### src/rtl/alu_operand_issue_pkg.sv
// Shared CPU types for the ALU operand issue stage: selectors, ALU functions
// and the packed ALU input bundle.
package alu_operand_issue_pkg;

    localparam int XLEN    = 32;
    localparam int SHAMT_W = 5;
    localparam logic [XLEN-1:0] ALU_JAL_INCR = 32'd4;

    typedef enum logic [1:0] {
        ALU_RS1_ZERO = 2'd0,
        ALU_RS1_PC   = 2'd1,
        ALU_RS1_RF   = 2'd2
    } alu_rs1_op_t;

    typedef enum logic [1:0] {
        ALU_RS2_LUI_AUIPC = 2'd0,
        ALU_RS2_ARITH_IMM = 2'd1,
        ALU_RS2_JAL_JALR  = 2'd2,
        ALU_RS2_RF        = 2'd3
    } alu_rs2_op_t;

    typedef enum logic [3:0] {
        ALU_ADD  = 4'd0,
        ALU_SUB  = 4'd1,
        ALU_SLT  = 4'd2,
        ALU_SLTU = 4'd3,
        ALU_XOR  = 4'd4,
        ALU_OR   = 4'd5,
        ALU_AND  = 4'd6,
        ALU_SLL  = 4'd7,
        ALU_SRL  = 4'd8,
        ALU_SRA  = 4'd9
    } alu_fn_t;

    typedef enum logic [1:0] {
        ALU_LOGIC_ADD = 2'd0,
        ALU_LOGIC_XOR = 2'd1,
        ALU_LOGIC_OR  = 2'd2,
        ALU_LOGIC_AND = 2'd3
    } alu_logic_op_t;

    typedef struct packed {
        logic [XLEN:0]        in1;
        logic [XLEN:0]        in2;
        logic                 subtract;
        logic                 arith;
        logic                 lshift;
        logic                 shifter_path;
        logic                 slt_path;
        alu_logic_op_t        logic_op;
        logic [XLEN-1:0]      shifter_in;
        logic [SHAMT_W-1:0]   shift_amount;
    } alu_inputs_t;

endpackage

### src/rtl/alu_operand_issue_if.sv
// Upstream operand request and downstream ALU bundle handshake for the issue stage.
interface alu_operand_issue_if
    import alu_operand_issue_pkg::*;
#(
    parameter int ID_W = 4
) ();
    logic              in_valid;
    logic              in_ready;
    logic [1:0]        in_rs1_op;
    logic [1:0]        in_rs2_op;
    logic [3:0]        in_fn;
    logic [XLEN-1:0]   in_rf_rs1;
    logic [XLEN-1:0]   in_rf_rs2;
    logic [XLEN-1:0]   in_pc;
    logic [XLEN-1:0]   in_imm;
    logic [ID_W-1:0]   in_id;
    logic              out_valid;
    logic              out_ready;
    alu_inputs_t       out_alu;
    logic [ID_W-1:0]   out_id;

    modport master (
        output in_valid, in_rs1_op, in_rs2_op, in_fn, in_rf_rs1, in_rf_rs2,
               in_pc, in_imm, in_id, out_ready,
        input  in_ready, out_valid, out_alu, out_id
    );

    modport slave (
        input  in_valid, in_rs1_op, in_rs2_op, in_fn, in_rf_rs1, in_rf_rs2,
               in_pc, in_imm, in_id, out_ready,
        output in_ready, out_valid, out_alu, out_id
    );
endinterface

### src/rtl/alu_operand_pack.sv
// Combinational mapping of operand selectors, ALU function and data onto the
// packed ALU input bundle.
module alu_operand_pack
    import alu_operand_issue_pkg::*;
(
    input  logic [1:0]      rs1_op,
    input  logic [1:0]      rs2_op,
    input  logic [3:0]      fn,
    input  logic [XLEN-1:0] rf_rs1,
    input  logic [XLEN-1:0] rf_rs2,
    input  logic [XLEN-1:0] pc,
    input  logic [XLEN-1:0] imm,
    output alu_inputs_t     alu
);
    logic [XLEN-1:0] op_a;
    logic [XLEN-1:0] op_b;
    logic            is_slt;

    always_comb begin
        op_a   = '0;
        op_b   = '0;
        is_slt = 1'b0;
        alu    = '0;

        case (rs1_op)
            ALU_RS1_PC: op_a = pc;
            ALU_RS1_RF: op_a = rf_rs1;
            default:    op_a = '0;
        endcase

        case (rs2_op)
            ALU_RS2_LUI_AUIPC, ALU_RS2_ARITH_IMM: op_b = imm;
            ALU_RS2_JAL_JALR:                     op_b = ALU_JAL_INCR;
            default:                              op_b = rf_rs2;
        endcase

        // Only signed compare needs sign extension into the extra bit.
        is_slt       = (fn == ALU_SLT);
        alu.in1      = {is_slt & op_a[XLEN-1], op_a};
        alu.in2      = {is_slt & op_b[XLEN-1], op_b};
        alu.logic_op = ALU_LOGIC_ADD;

        case (fn)
            ALU_SUB:  alu.subtract = 1'b1;
            ALU_SLT, ALU_SLTU: begin
                alu.subtract = 1'b1;
                alu.slt_path = 1'b1;
            end
            ALU_XOR:  alu.logic_op = ALU_LOGIC_XOR;
            ALU_OR:   alu.logic_op = ALU_LOGIC_OR;
            ALU_AND:  alu.logic_op = ALU_LOGIC_AND;
            ALU_SLL: begin
                alu.lshift       = 1'b1;
                alu.shifter_path = 1'b1;
            end
            ALU_SRL:  alu.shifter_path = 1'b1;
            ALU_SRA: begin
                alu.arith        = 1'b1;
                alu.shifter_path = 1'b1;
            end
            default: ;
        endcase

        alu.shifter_in   = op_a;
        alu.shift_amount = op_b[SHAMT_W-1:0];
    end
endmodule

### src/rtl/alu_operand_issue.sv
// ALU operand issue stage: packs operands into a registered bundle, with a
// one-entry skid buffer so in_ready never depends combinationally on out_ready.
module alu_operand_issue
    import alu_operand_issue_pkg::*;
#(
    parameter int ID_W = 4
) (
    input  logic                clk,
    input  logic                rst_n,
    input  logic                flush,
    alu_operand_issue_if.slave  bus
);
    generate
        if (XLEN != 32) begin : g_xlen_check
            $error("alu_operand_issue supports XLEN=32 only");
        end
    endgenerate

    alu_inputs_t     pack_alu;
    alu_inputs_t     main_alu_reg;
    alu_inputs_t     skid_alu_reg;
    logic [ID_W-1:0] main_id_reg;
    logic [ID_W-1:0] skid_id_reg;
    logic            main_valid_reg;
    logic            skid_valid_reg;
    logic            in_ready_reg;
    logic            accept;
    logic            drain;
    logic            load_main_new;
    logic            load_skid;
    logic            move_skid;

    alu_operand_pack u_pack (
        .rs1_op (bus.in_rs1_op),
        .rs2_op (bus.in_rs2_op),
        .fn     (bus.in_fn),
        .rf_rs1 (bus.in_rf_rs1),
        .rf_rs2 (bus.in_rf_rs2),
        .pc     (bus.in_pc),
        .imm    (bus.in_imm),
        .alu    (pack_alu)
    );

    // in_ready_reg mirrors !skid_valid, so an accept always sees an empty skid.
    assign accept        = bus.in_valid & in_ready_reg;
    assign drain         = main_valid_reg & bus.out_ready;
    assign load_main_new = accept & (~main_valid_reg | drain);
    assign load_skid     = accept & main_valid_reg & ~drain;
    assign move_skid     = drain & skid_valid_reg;

    always_ff @(posedge clk or negedge rst_n) begin
        if (!rst_n) begin
            main_valid_reg <= 1'b0;
            skid_valid_reg <= 1'b0;
            in_ready_reg   <= 1'b1;
            main_alu_reg   <= '0;
            main_id_reg    <= '0;
        end else if (flush) begin
            main_valid_reg <= 1'b0;
            skid_valid_reg <= 1'b0;
            in_ready_reg   <= 1'b1;
        end else begin
            if (move_skid) begin
                main_alu_reg   <= skid_alu_reg;
                main_id_reg    <= skid_id_reg;
                main_valid_reg <= 1'b1;
                skid_valid_reg <= 1'b0;
                in_ready_reg   <= 1'b1;
            end else if (load_main_new) begin
                main_alu_reg   <= pack_alu;
                main_id_reg    <= bus.in_id;
                main_valid_reg <= 1'b1;
            end else if (drain) begin
                main_valid_reg <= 1'b0;
            end
            if (load_skid) begin
                skid_valid_reg <= 1'b1;
                in_ready_reg   <= 1'b0;
            end
        end
    end

    always_ff @(posedge clk) begin
        if (load_skid) begin
            skid_alu_reg <= pack_alu;
            skid_id_reg  <= bus.in_id;
        end
    end

    assign bus.in_ready  = in_ready_reg;
    assign bus.out_valid = main_valid_reg;
    assign bus.out_alu   = main_alu_reg;
    assign bus.out_id    = main_id_reg;
endmodule

### src/flat_wrapper.sv
// flat-port wrapper written by rule: the top's interface ports become plain ports
module alu_operand_issue_flat import alu_operand_issue_pkg::*;
#(
    parameter int ID_W = 4
)
  (clk, rst_n, flush, bus_in_valid, bus_in_rs1_op, bus_in_rs2_op, bus_in_fn, bus_in_rf_rs1, bus_in_rf_rs2, bus_in_pc, bus_in_imm, bus_in_id, bus_out_ready, bus_in_ready, bus_out_valid, bus_out_alu, bus_out_id);
  alu_operand_issue_if #(.ID_W(ID_W)) bus_i ();
  input  logic clk;
  input  logic rst_n;
  input  logic flush;
  input wire logic [$bits(bus_i.in_valid)-1:0] bus_in_valid;
  input wire logic [$bits(bus_i.in_rs1_op)-1:0] bus_in_rs1_op;
  input wire logic [$bits(bus_i.in_rs2_op)-1:0] bus_in_rs2_op;
  input wire logic [$bits(bus_i.in_fn)-1:0] bus_in_fn;
  input wire logic [$bits(bus_i.in_rf_rs1)-1:0] bus_in_rf_rs1;
  input wire logic [$bits(bus_i.in_rf_rs2)-1:0] bus_in_rf_rs2;
  input wire logic [$bits(bus_i.in_pc)-1:0] bus_in_pc;
  input wire logic [$bits(bus_i.in_imm)-1:0] bus_in_imm;
  input wire logic [$bits(bus_i.in_id)-1:0] bus_in_id;
  input wire logic [$bits(bus_i.out_ready)-1:0] bus_out_ready;
  output wire logic [$bits(bus_i.in_ready)-1:0] bus_in_ready;
  output wire logic [$bits(bus_i.out_valid)-1:0] bus_out_valid;
  output wire logic [$bits(bus_i.out_alu)-1:0] bus_out_alu;
  output wire logic [$bits(bus_i.out_id)-1:0] bus_out_id;
  assign bus_i.in_valid = bus_in_valid;
  assign bus_i.in_rs1_op = bus_in_rs1_op;
  assign bus_i.in_rs2_op = bus_in_rs2_op;
  assign bus_i.in_fn = bus_in_fn;
  assign bus_i.in_rf_rs1 = bus_in_rf_rs1;
  assign bus_i.in_rf_rs2 = bus_in_rf_rs2;
  assign bus_i.in_pc = bus_in_pc;
  assign bus_i.in_imm = bus_in_imm;
  assign bus_i.in_id = bus_in_id;
  assign bus_i.out_ready = bus_out_ready;
  assign bus_in_ready = bus_i.in_ready;
  assign bus_out_valid = bus_i.out_valid;
  assign bus_out_alu = bus_i.out_alu;
  assign bus_out_id = bus_i.out_id;
  alu_operand_issue #(.ID_W(ID_W)) u_core (.clk(clk), .rst_n(rst_n), .flush(flush), .bus(bus_i));
endmodule
### config.mk
export PLATFORM = ihp-sg13g2
export DESIGN_NAME = alu_operand_issue_flat
export DESIGN_NICKNAME = d
export VERILOG_FILES = /design/src/rtl/alu_operand_issue_pkg.sv /design/src/rtl/alu_operand_issue_if.sv /design/src/rtl/alu_operand_pack.sv /design/src/rtl/alu_operand_issue.sv /design/src/flat_wrapper.sv
export SDC_FILE = /design/constraint.sdc
export NUM_CORES = 1
export LEC_CHECK = 0
export BUFFER_PORTS_ARGS = -buffer_cell sg13g2_buf_4
export CORE_MARGIN = 22
export CORE_UTILIZATION = 47
export CTS_CLUSTER_SIZE = 7
export DETAILED_ROUTE_END_ITERATION = 8
export GPL_ROUTABILITY_DRIVEN = 0
export PLACE_DENSITY = 0.78
export SKIP_CTS_REPAIR_TIMING = 1
export SKIP_LAST_GASP = 1
export SYNTH_ARGS = -nofsm -noshare
export SYNTH_HDL_FRONTEND = slang
export SYNTH_SLANG_ARGS = --single-unit
### constraint.sdc
create_clock -name clk -period 1.1 [get_ports clk]
set_clock_uncertainty 0.15 [all_clocks]
set_input_delay 0.22 -clock clk [delete_from_list [all_inputs] [get_ports clk]]
set_output_delay 0.22 -clock clk [all_outputs]
set_load 0.01 [all_outputs]
==> results of run 1 <==
-- power breakdown --
| group | switching [W] | internal, W | total (W) |
|---|---|---|---|
| Combinational | 0.00116 | 0.00184 | 0.00299 |
| Sequential | 0.000476 | 0.00929 | 0.00977 |
| Clock | 0.00192 | 0.00433 | 0.00625 |
| Total | 0.00355 | 0.0155 | 0.0190 |
-- metal layers --
| metal | global-route usage, % | share of wire [%] | vias up |
|---|---|---|---|
| Metal1 | - | - | 3712 |
| Metal2 | 24.67 | 57 | 3130 |
| Metal3 | 14.14 | 40 | 166 |
| Metal4 | 0 | 2.4 | 0 |
| Metal5 | 0 | 0 | - |
-- through the flow --
step	setup TNS, ps	hold WS, ps
5_1_grt	-25360	-22.63
4_1_cts	-17700	-108.0
2_1_floorplan	-1214	112.5
6_report	-15920	-9.166
3_3_place_gp	-24210	121.2
3_5_place_dp	-24300	127.9
-- worst max-delay path, cell delays in order (launching register included) --
cell	delay, ps
dfrbpq_2	200
buf_8	80
nand3_1	150
buf_8	150
buf_4	110
buf_8	80
a21oi_1	120
mux2_1	130
-- final cells by class --
type / instances / area, sq um
sequential: 157 / 7755
clock buffer: 50 / 1511
tie: 77 / 558.8
fill: 1064 / 6211
inverter: 9 / 48.99
clock inverter: 3 / 16.33
timing repair buffer: 507 / 7243
multi-input combinational: 481 / 4997
-- kinds of logic after synthesis --
logic type             count (synthesis)  share of synthesized area (%)
AO/OA/AOI/OAI                        227                          16.04
XOR/XNOR                               1                         0.1060
buffers and inverters                106                          7.793
flip-flops                           157                          56.18
multiplexers                          73                          9.674
other                                  1                        0.05301
AND/OR/NAND/NOR                      180                          10.15
-- layout by cell type, fill, tap and decap left out, types with 3 or more instances in the layout --
master / netlist / layout
a21o_1: 4 / 4
and2_1: 9 / 9
dlygate4sd3_1: 0 / 26
a22oi_1: 66 / 66
a21oi_1: 81 / 77
dfrbpq_2: 0 / 35
nand2_1: 77 / 76
dfrbpq_1: 157 / 122
inv_1: 9 / 12
a21oi_2: 0 / 4
mux2_1: 73 / 73
buf_16: 4 / 26
o21ai_1: 75 / 75
buf_2: 32 / 32
nor2b_1: 4 / 4
nor2_1: 74 / 71
tiehi: 1 / 77
buf_8: 5 / 81
buf_1: 53 / 102
nor2_2: 0 / 3
buf_4: 3 / 290
-- worst paths after layout --
check,from,end,slack [ps],depth (start not counted)
max,u_core.bus.out_valid,u_core.bus.out_alu[108],-190,7
min,bus_out_ready,u_core.bus.out_valid,-9,3
max reg2reg,u_core.bus.out_valid,u_core.bus.out_alu[108],-190,7
min reg2reg,u_core.skid_alu_reg[52],u_core.skid_alu_reg[52],130,2
max in group asynchronous,rst_n,u_core.bus.out_alu[51],160,3
min in group asynchronous,rst_n,u_core.bus.out_alu[49],310,2
==> run metrics, run 1 <==
data required time of the critical path 1200 ps; Tap Count 0; die width 214.7 microns; clock latency on the worst-skew pair 370 ps; DR WL/cell 27.38 microns; die height 214.7 microns; H-tree depth 5; Inst Count DP 1189; routed wl Metal3 14130 microns; most area-consuming cells after synthesis dfrbpq_1 (56%), mux2_1 (9.7%), a21oi_1 (5.4%); # port buffers 260; dpl hpwl 26920 microns; failing checks negative hold slack, max-fanout violations, negative setup slack; RSZ-0062 raised after global routing true; final hold slack -9.166 ps; post-route ant nets 0; All-Layer GR Usage 9.399%; row count 44; register area share after synthesis 56.18%; Fin. Hold Viols 1; gr ovfl total 0; I/O pin cnt 261; dominant synthesized flop cell dfrbpq_1; area delta synth->final 61.61%; syn avg cell area 18.38 sq um; post-synth top area cell dfrbpq_1; placed instance area 19360 sq um; Rel. slew slack 89.55%; worst hold path class in2reg; Mapped Cells 745; yosys warns 1; # nets final 1427; Data arrival, critical path 1390 ps; max-fanout violation count 1; pin count of the biggest net entering global routing 17; non-filler cells in the finished layout 1284; CP max FO 8; total power per unit cell area 859.0 nW/um^2; drt first-iter violations 326; FMAX 0.7733 GHz; status complete, but fails checks; post-layout worst setup margin -193.2 ps; Slew @ Worst Pin 262.1 ps; CTS root buf buf_8; Clock Sinks 157; Max Buffers Root-to-Sink 3; post-DR vias/cell 5.458; Leak 641.2 nW; core area 28340 sq um; Startpoint Class register; Initial Util 48.32%; pre-CTS setup slack -250.9 ps; final setup vio count 138; initial antenna violation count 0; count leader, synth dfrbpq_1; drt pass-1 iters 5; CP Capture Type register; share of layout cells above drive strength 1 37.23%; Slew Limit Fails 0; Power, Total 0.01901 W; Die ar. 46090 sq um; Tmin final 1293 ps; # diodes 0; Tcrit/Tclk final 117.6%; FF+latch count, synth 157; Synth top area share 56.18%; WL Metal4 849 microns; Post-Route WL 35160 microns; final instance area 22130 sq um; top cells by count, synth dfrbpq_1 (157), a21oi_1 (81), nand2_1 (77), o21ai_1 (75), nor2_1 (74); Reg clk slew, reported paths 30 ps; WL Metal2 20170 microns; first-pass GRT wire length 48850 microns; # DRC 0; Max Cap Viol 0; worst vdd ir 29.93 mV; CTS buffer count 49; vias in the first global route 6920; Crit Path Category reg2reg; CTS tree built; post-layout util 78.09%; Unique masters post-synth 28; synthesized area 13690 sq um; DR vias 7008
Note: power is estimated with default switching activity, not from simulation.
==> run 2: changes to the inputs <==
--- a/config.mk
+++ b/config.mk
@@ -8,10 +8,10 @@
 export BUFFER_PORTS_ARGS = -buffer_cell sg13g2_buf_4
 export CORE_MARGIN = 22
 export CORE_UTILIZATION = 47
-export CTS_CLUSTER_SIZE = 7
+export CTS_CLUSTER_SIZE = 8
 export DETAILED_ROUTE_END_ITERATION = 8
 export GPL_ROUTABILITY_DRIVEN = 0
-export PLACE_DENSITY = 0.78
+export PLACE_DENSITY_LB_ADDON = 0.05
 export SKIP_CTS_REPAIR_TIMING = 1
 export SKIP_LAST_GASP = 1
 export SYNTH_ARGS = -nofsm -noshare
==> run 2 against run 1 <==
Net effect:
- the run ends with max-fanout violations, negative setup slack unresolved
- clock power about the same
- final cell count decreased by 0.86%
- sequential power about the same
- power increased by 0.52%
- via count decreased by 4.3%
- setup slack got worse by 55 ps
- highest routed layer unchanged
==> run metrics, run 2 (synthesis results as in run 1) <==
Leak 611.9 nW (-4.6%); post-layout util 80.31% (+2.2 points); Switch Pwr 0.003570 W (+0.48%); Power, Total 0.01911 W (+0.52%); RSZ-0062 raised after global routing true; Initial Util 48.32% (unchanged); Metal2 Use GR 21.79% (-2.9 points); placed instance area 19390 sq um (+0.11%); total power per unit cell area 839.5 nW/um^2 (-2.3%); post-DR vias/cell 5.267 (-3.5%); die height 214.7 microns (unchanged); Int Power 0.01554 W (+0.52%); Tmin final 1348 ps (+54.88 ps); # nets final 1416 (-0.77%); I/O pin cnt 261 (unchanged); drt first-iter violations 236 (-28%); row count 44 (unchanged); max-fanout violation count 1 (unchanged); DR WL/cell 26.81 microns (-2.1%); post-layout worst setup margin -248.1 ps (-54.88 ps); CTS root buf buf_8; final setup vio count 154 (+12%); CP Capture Type register; CTS buffer count 49 (unchanged); Data arrival, critical path 1450 ps (+60 ps); CTS tree built; Comb pwr share 16.2% (+0.5 points); switching fraction of total power 18.68% (about the same); final instance area 22760 sq um (+2.8%); CP max FO 5 (-3); # port buffers 260 (unchanged); clock latency on the worst-skew pair 370 ps (about the same); Top Usage Layer GRT Metal2; status complete, but fails checks; dpl hpwl 26150 microns (-2.9%); Crit Path Category reg2reg; core area 28340 sq um (unchanged); Slew @ Worst Pin 224.8 ps (-37.32 ps); # diodes 0 (unchanged); Tap Count 0 (unchanged); Fin. Hold Viols 0 (-1); All-Layer GR Usage 9.185% (-0.21 points); clock share of power 32.8% (about the same); data required time of the critical path 1200 ps (about the same); # DRC 0 (unchanged); drt pass-1 iters 4 (-1); post-route ant nets 0 (unchanged); failing checks max-fanout violations, negative setup slack; commonest non-fill, non-tap cells in the layout buf_4 (285), dfrbpq_1 (132), buf_1 (104), tiehi (77); Slew Limit Fails 0 (unchanged); share of layout cells above drive strength 1 38.49% (+1.3 points); GR Layer Usage Metal3 15.50% (+1.4 points); Max Cap Viol 0 (unchanged); Reg clk slew, reported paths 30 ps (about the same); Max Buffers Root-to-Sink 3 (unchanged); commonest non-fill, non-tap cell in the layout buf_4; worst hold path class in2reg; pre-CTS setup slack -323.2 ps (-72.35 ps); FMAX 0.7418 GHz (-4.1%); Tcrit/Tclk final 122.6% (+5.0 points); Post-Route WL 34130 microns (-2.9%); worst vdd ir 18.04 mV (-40%); final hold slack 5.853 ps (+15.02 ps); die width 214.7 microns (unchanged); area delta synth->final 66.21%; Startpoint Class register; Die ar. 46090 sq um (unchanged); pin count of the biggest net entering global routing 17 (unchanged); DR vias 6705 (-4.3%); sequential power share 51.0% (-0.4 points); first-pass GRT wire length 48120 microns (-1.5%); Clock Sinks 157 (unchanged); Rel. slew slack 91.04% (+1.5 points); filler cell count 1069 (+0.47%); vias in the first global route 7069 (+2.2%); Metal4 Usage GRT 0.1271% (+0.13 points); H-tree depth 5 (unchanged); initial antenna violation count 0 (unchanged); gr ovfl total 0 (unchanged)
[run 2: power by group through the flow]
stage | combinational [W] | sequential [W] | clock [W]
floorplan | 0.00109 | 0.00970 | 0
global placement | 0.00275 | 0.00973 | 0
global route | 0.00334 | 0.00985 | 0.00659
CTS | 0.00282 | 0.00970 | 0.00629
detailed placement | 0.00280 | 0.00975 | 0
finish | 0.00309 | 0.00975 | 0.00626
[run 2: critical path, stage by stage (launching register included)]
cell and delay [ps]:
dfrbpq_1 180, nand2b_2 120, buf_1 80, buf_2 80
or2_2 200, buf_2 110, buf_8 80, nor4_2 130
a21o_1 100
[run 2: cell type report]
cell class	instances	area, sq um	area share (%)
Timing Repair Buffer	496	7802	34.28
Sequential cell	157	7737	33.99
Multi-Input combinational cell	481	5084	22.34
Clock buffer	50	1511	6.641
Tie cell	77	558.8	2.455
Inverter	9	50.80	0.2232
Clock inverter	3	16.33	0.07175
[run 2: final timing paths]
path | start | to | slack (ps) | cells past startpoint
setup / recovery | u_core.bus.in_ready | u_core.skid_alu_reg[109] | -250 | 8
hold / removal | bus_in_rf_rs2[22] | u_core.skid_alu_reg[66] | 6 | 4
setup reg to reg | u_core.bus.in_ready | u_core.skid_alu_reg[109] | -250 | 8
hold reg to reg | u_core.skid_alu_reg[15] | u_core.skid_alu_reg[15] | 130 | 2
max in group asynchronous | rst_n | u_core.bus.out_alu[92] | 230 | 4
min in group asynchronous | rst_n | u_core.bus.out_id[3] | 280 | 2
[run 2: per-stage QoR]
step / setup TNS, ps / cells
floorplan: -1214 / 821
global placement: -29810 / 1187
detailed placement: -31960 / 1188
CTS: -22870 / 1241
global route: -39220 / 1273
finish: -28300 / 1273
[run 2: layer usage]
layer   up-vias  wire length, microns
Metal3       57                 15150
Metal1     3694                     -
Metal2     2954                 18750
Metal5        -                     0
Metal4        0                   230
==> run 3: changes to the inputs <==
--- a/config.mk
+++ b/config.mk
@@ -5,9 +5,10 @@
 export SDC_FILE = /design/constraint.sdc
 export NUM_CORES = 1
 export LEC_CHECK = 0
+export ABC_AREA = 1
 export BUFFER_PORTS_ARGS = -buffer_cell sg13g2_buf_4
 export CORE_MARGIN = 22
-export CORE_UTILIZATION = 47
+export CORE_UTILIZATION = 48
 export CTS_CLUSTER_SIZE = 8
 export DETAILED_ROUTE_END_ITERATION = 8
 export GPL_ROUTABILITY_DRIVEN = 0
==> run 3 against run 2 <==
Net effect:
- the flow still finishes with violations (max-fanout violations, negative setup slack)
- global-route usage grew 0.51 points
- first-iteration DRC count grew 33%
- synthesized area grew 11%
- highest routed layer unchanged
==> run metrics, run 3 <==
RSZ-0062 raised after global routing true; Initial Util 49.23% (+0.91 points); row count 46 (+4.5%); Mapped Cells 1006 (+35%); CP Capture Type register; synthesized area 15240 sq um (+11%); register area share after synthesis 50.46% (-5.7 points); Rel. slew slack 90.88% (-0.16 points); worst min-delay path startpoint bus_in_rf_rs1[13]; final hold slack 3.057 ps (-2.797 ps); share of layout cells above drive strength 1 35.49% (-3.0 points); reg2reg end u_core.bus.out_alu[94]; Slew Limit Fails 0 (unchanged); DR WL/cell 25.45 microns (-5.1%); routed wl Metal3 17140 microns (+13%); CTS buffer count 49 (unchanged); Die ar. 49370 sq um (+7.1%); final setup vio count 145 (-5.8%); post-synth top area cell dfrbpq_1; Inst Count DP 1398 (+18%); clock share of power 32.5% (-0.3 points); Tmin final 1240 ps (-108.4 ps); drt first-iter violations 314 (+33%); # port buffers 260 (unchanged); dominant synthesized flop cell dfrbpq_1; pin count of the biggest net entering global routing 17 (unchanged); most area-consuming cells after synthesis dfrbpq_1 (50%), nand2_1 (19%), mux2_1 (7.5%); post-layout worst setup margin -139.8 ps (+108.4 ps); Data arrival, critical path 1340 ps (-110 ps); die width 222.2 microns (+3.5%); RR Startpoint u_core.skid_valid_reg; worst hold path class in2reg; total power per unit cell area 794.2 nW/um^2 (-5.4%); Int Power 0.01564 W (+0.66%); worst hold path endpoint u_core.bus.out_alu[90]; top cells by count, synth nand2_1 (393), dfrbpq_1 (157), nand3_1 (112), mux2_1 (63); Max Cap Viol 0 (unchanged); Crit Path Category reg2reg; post-DR vias/cell 5.160 (-2.0%); CTS tree built; Post-Route WL 38230 microns (+12%); Slew @ Worst Pin 228.7 ps (+3.918 ps); All-Layer GR Usage 9.692% (+0.51 points); Worst path most repeated cell nand3_1; Switch Pwr 0.003562 W (-0.23%); count leader, synth nand2_1; Comb pwr share 16.4% (+0.2 points); initial antenna violation count 0 (unchanged); WL Metal4 715 microns (+210%); core area 30960 sq um (+9.3%); crit path cell chain nand3_1, buf_4, a21oi_2, buf_8, buf_1, nand3_1, nand2_1; first-pass GRT wire length 54320 microns (+13%); post-route ant nets 0 (unchanged); gr ovfl total 0 (unchanged); commonest non-fill, non-tap cells in the layout nand2_1 (338), buf_4 (268), dfrbpq_1 (113), nand3_1 (112), buf_8 (83); highest-delay cell along the critical path dfrbpq_2; Crit. Startpoint u_core.skid_valid_reg; # nets final 1646 (+16%); worst vdd ir 9.720 mV (-46%); CTS root buf buf_8; area delta synth->final 58.60%; worst hold stages 5 (+1); switching fraction of total power 18.55% (-0.13 points); Unique masters post-synth 23 (-18%); pre-CTS setup slack -215.2 ps (+108.0 ps); I/O pin cnt 261 (unchanged); Reg clk slew, reported paths 30 ps (about the same); drt pass-1 iters 4 (unchanged); status complete, but fails checks; Leak 697.4 nW (+14%); syn avg cell area 15.15 sq um (-18%); WL Metal2 20380 microns (+8.7%); Synth top area share 50.46% (-5.7 points); FF-to-FF path depth 7 (-1); vias in the first global route 8027 (+14%); yosys warns 1 (unchanged); H-tree depth 5 (unchanged); setup TNS -7050 ps (+21250 ps); Max Buffers Root-to-Sink 3 (unchanged); non-filler cells in the finished layout 1502 (+18%); failing checks max-fanout violations, negative setup slack; post-layout util 78.07% (-2.2 points); CP max FO 8 (+3); die height 222.2 microns (+3.5%); # diodes 0 (unchanged); FMAX 0.8066 GHz (+8.7%); sequential power share 51.1% (about the same); Fin. Hold Viols 0 (unchanged); DR vias 7751 (+16%); Startpoint Class register; Clock Sinks 157 (unchanged); Tap Count 0 (unchanged); clock latency on the worst-skew pair 370 ps (about the same); # DRC 0 (unchanged); FF+latch count, synth 157 (unchanged); commonest non-fill, non-tap cell in the layout nand2_1; flop2flop setup slack -140 ps (+110 ps); data required time of the critical path 1200 ps (about the same); dpl hpwl 29330 microns (+12%); Tcrit/Tclk final 112.7% (-9.9 points); max-fanout violation count 1 (unchanged); max incr delay on CP 180 ps (-20 ps)
==> run 3: cell families after synthesis <==
group / after synthesis / share of synthesized area (%)
flops: 157 / 50.46
mux: 63 / 7.499
buf+inv: 152 / 9.094
other cells: 1 / 0.04761
simple gates: 570 / 29.12
compound gates: 63 / 3.785
==> run 3: layout make-up <==
class,count,area [sq um]
Tie cell,77,558.8
Clock inverter,3,16.33
Inverter,53,297.6
Fill cell,1270,6789
Sequential cell,157,7771
Timing Repair Buffer,467,7659
Multi-Input combinational cell,696,6369
Clock buffer,49,1504
==> run 3: power groups by stage <==
stage | sequential (W) | combinational, W | clock [W]
6_report | 0.00981 | 0.00316 | 0.00624
5_1_grt | 0.00990 | 0.00341 | 0.00657
4_1_cts | 0.00972 | 0.00279 | 0.00628
3_5_place_dp | 0.00977 | 0.00278 | 0
3_3_place_gp | 0.00975 | 0.00273 | 0
2_1_floorplan | 0.00971 | 0.00124 | 0
==> run 3: through the flow <==
step / instance area [sq um] / power (W)
2_1_floorplan: 15790 / 0.01095
3_3_place_gp: 20660 / 0.01248
3_5_place_dp: 20660 / 0.01255
4_1_cts: 22180 / 0.01880
5_1_grt: 24180 / 0.01987
6_report: 24180 / 0.01920
==> run 3: how the worst max path moves through the flow <==
stage,to,slack (ps),cells past startpoint
4_1_cts,u_core.bus.out_alu[69],-120,7
2_1_floorplan,u_core.skid_alu_reg[0],6,7
5_1_grt,u_core.bus.out_alu[94],-190,7
6_report,u_core.bus.out_alu[94],-140,7
3_3_place_gp,u_core.bus.out_alu[84],-160,8
3_5_place_dp,u_core.bus.out_alu[69],-220,8
==> run 3: critical path: cells and delay by family, from the launching register on <==
| family | cells | cell delay, ps |
|---|---|---|
| AOI/OAI and AO/OA | 1 | 150 |
| buffers and inverters | 3 | 380 |
| DFF | 1 | 180 |
| and+or+nand+nor | 3 | 270 |
==> run 3: layer usage <==
| metal | global-route usage [%] | up-vias | part of all wire (%) |
|---|---|---|---|
| Metal5 | 0 | - | 0 |
| Metal4 | 0 | 0 | 1.9 |
| Metal3 | 16.20 | 114 | 45 |
| Metal2 | 23.33 | 3432 | 53 |
| Metal1 | - | 4205 | - |
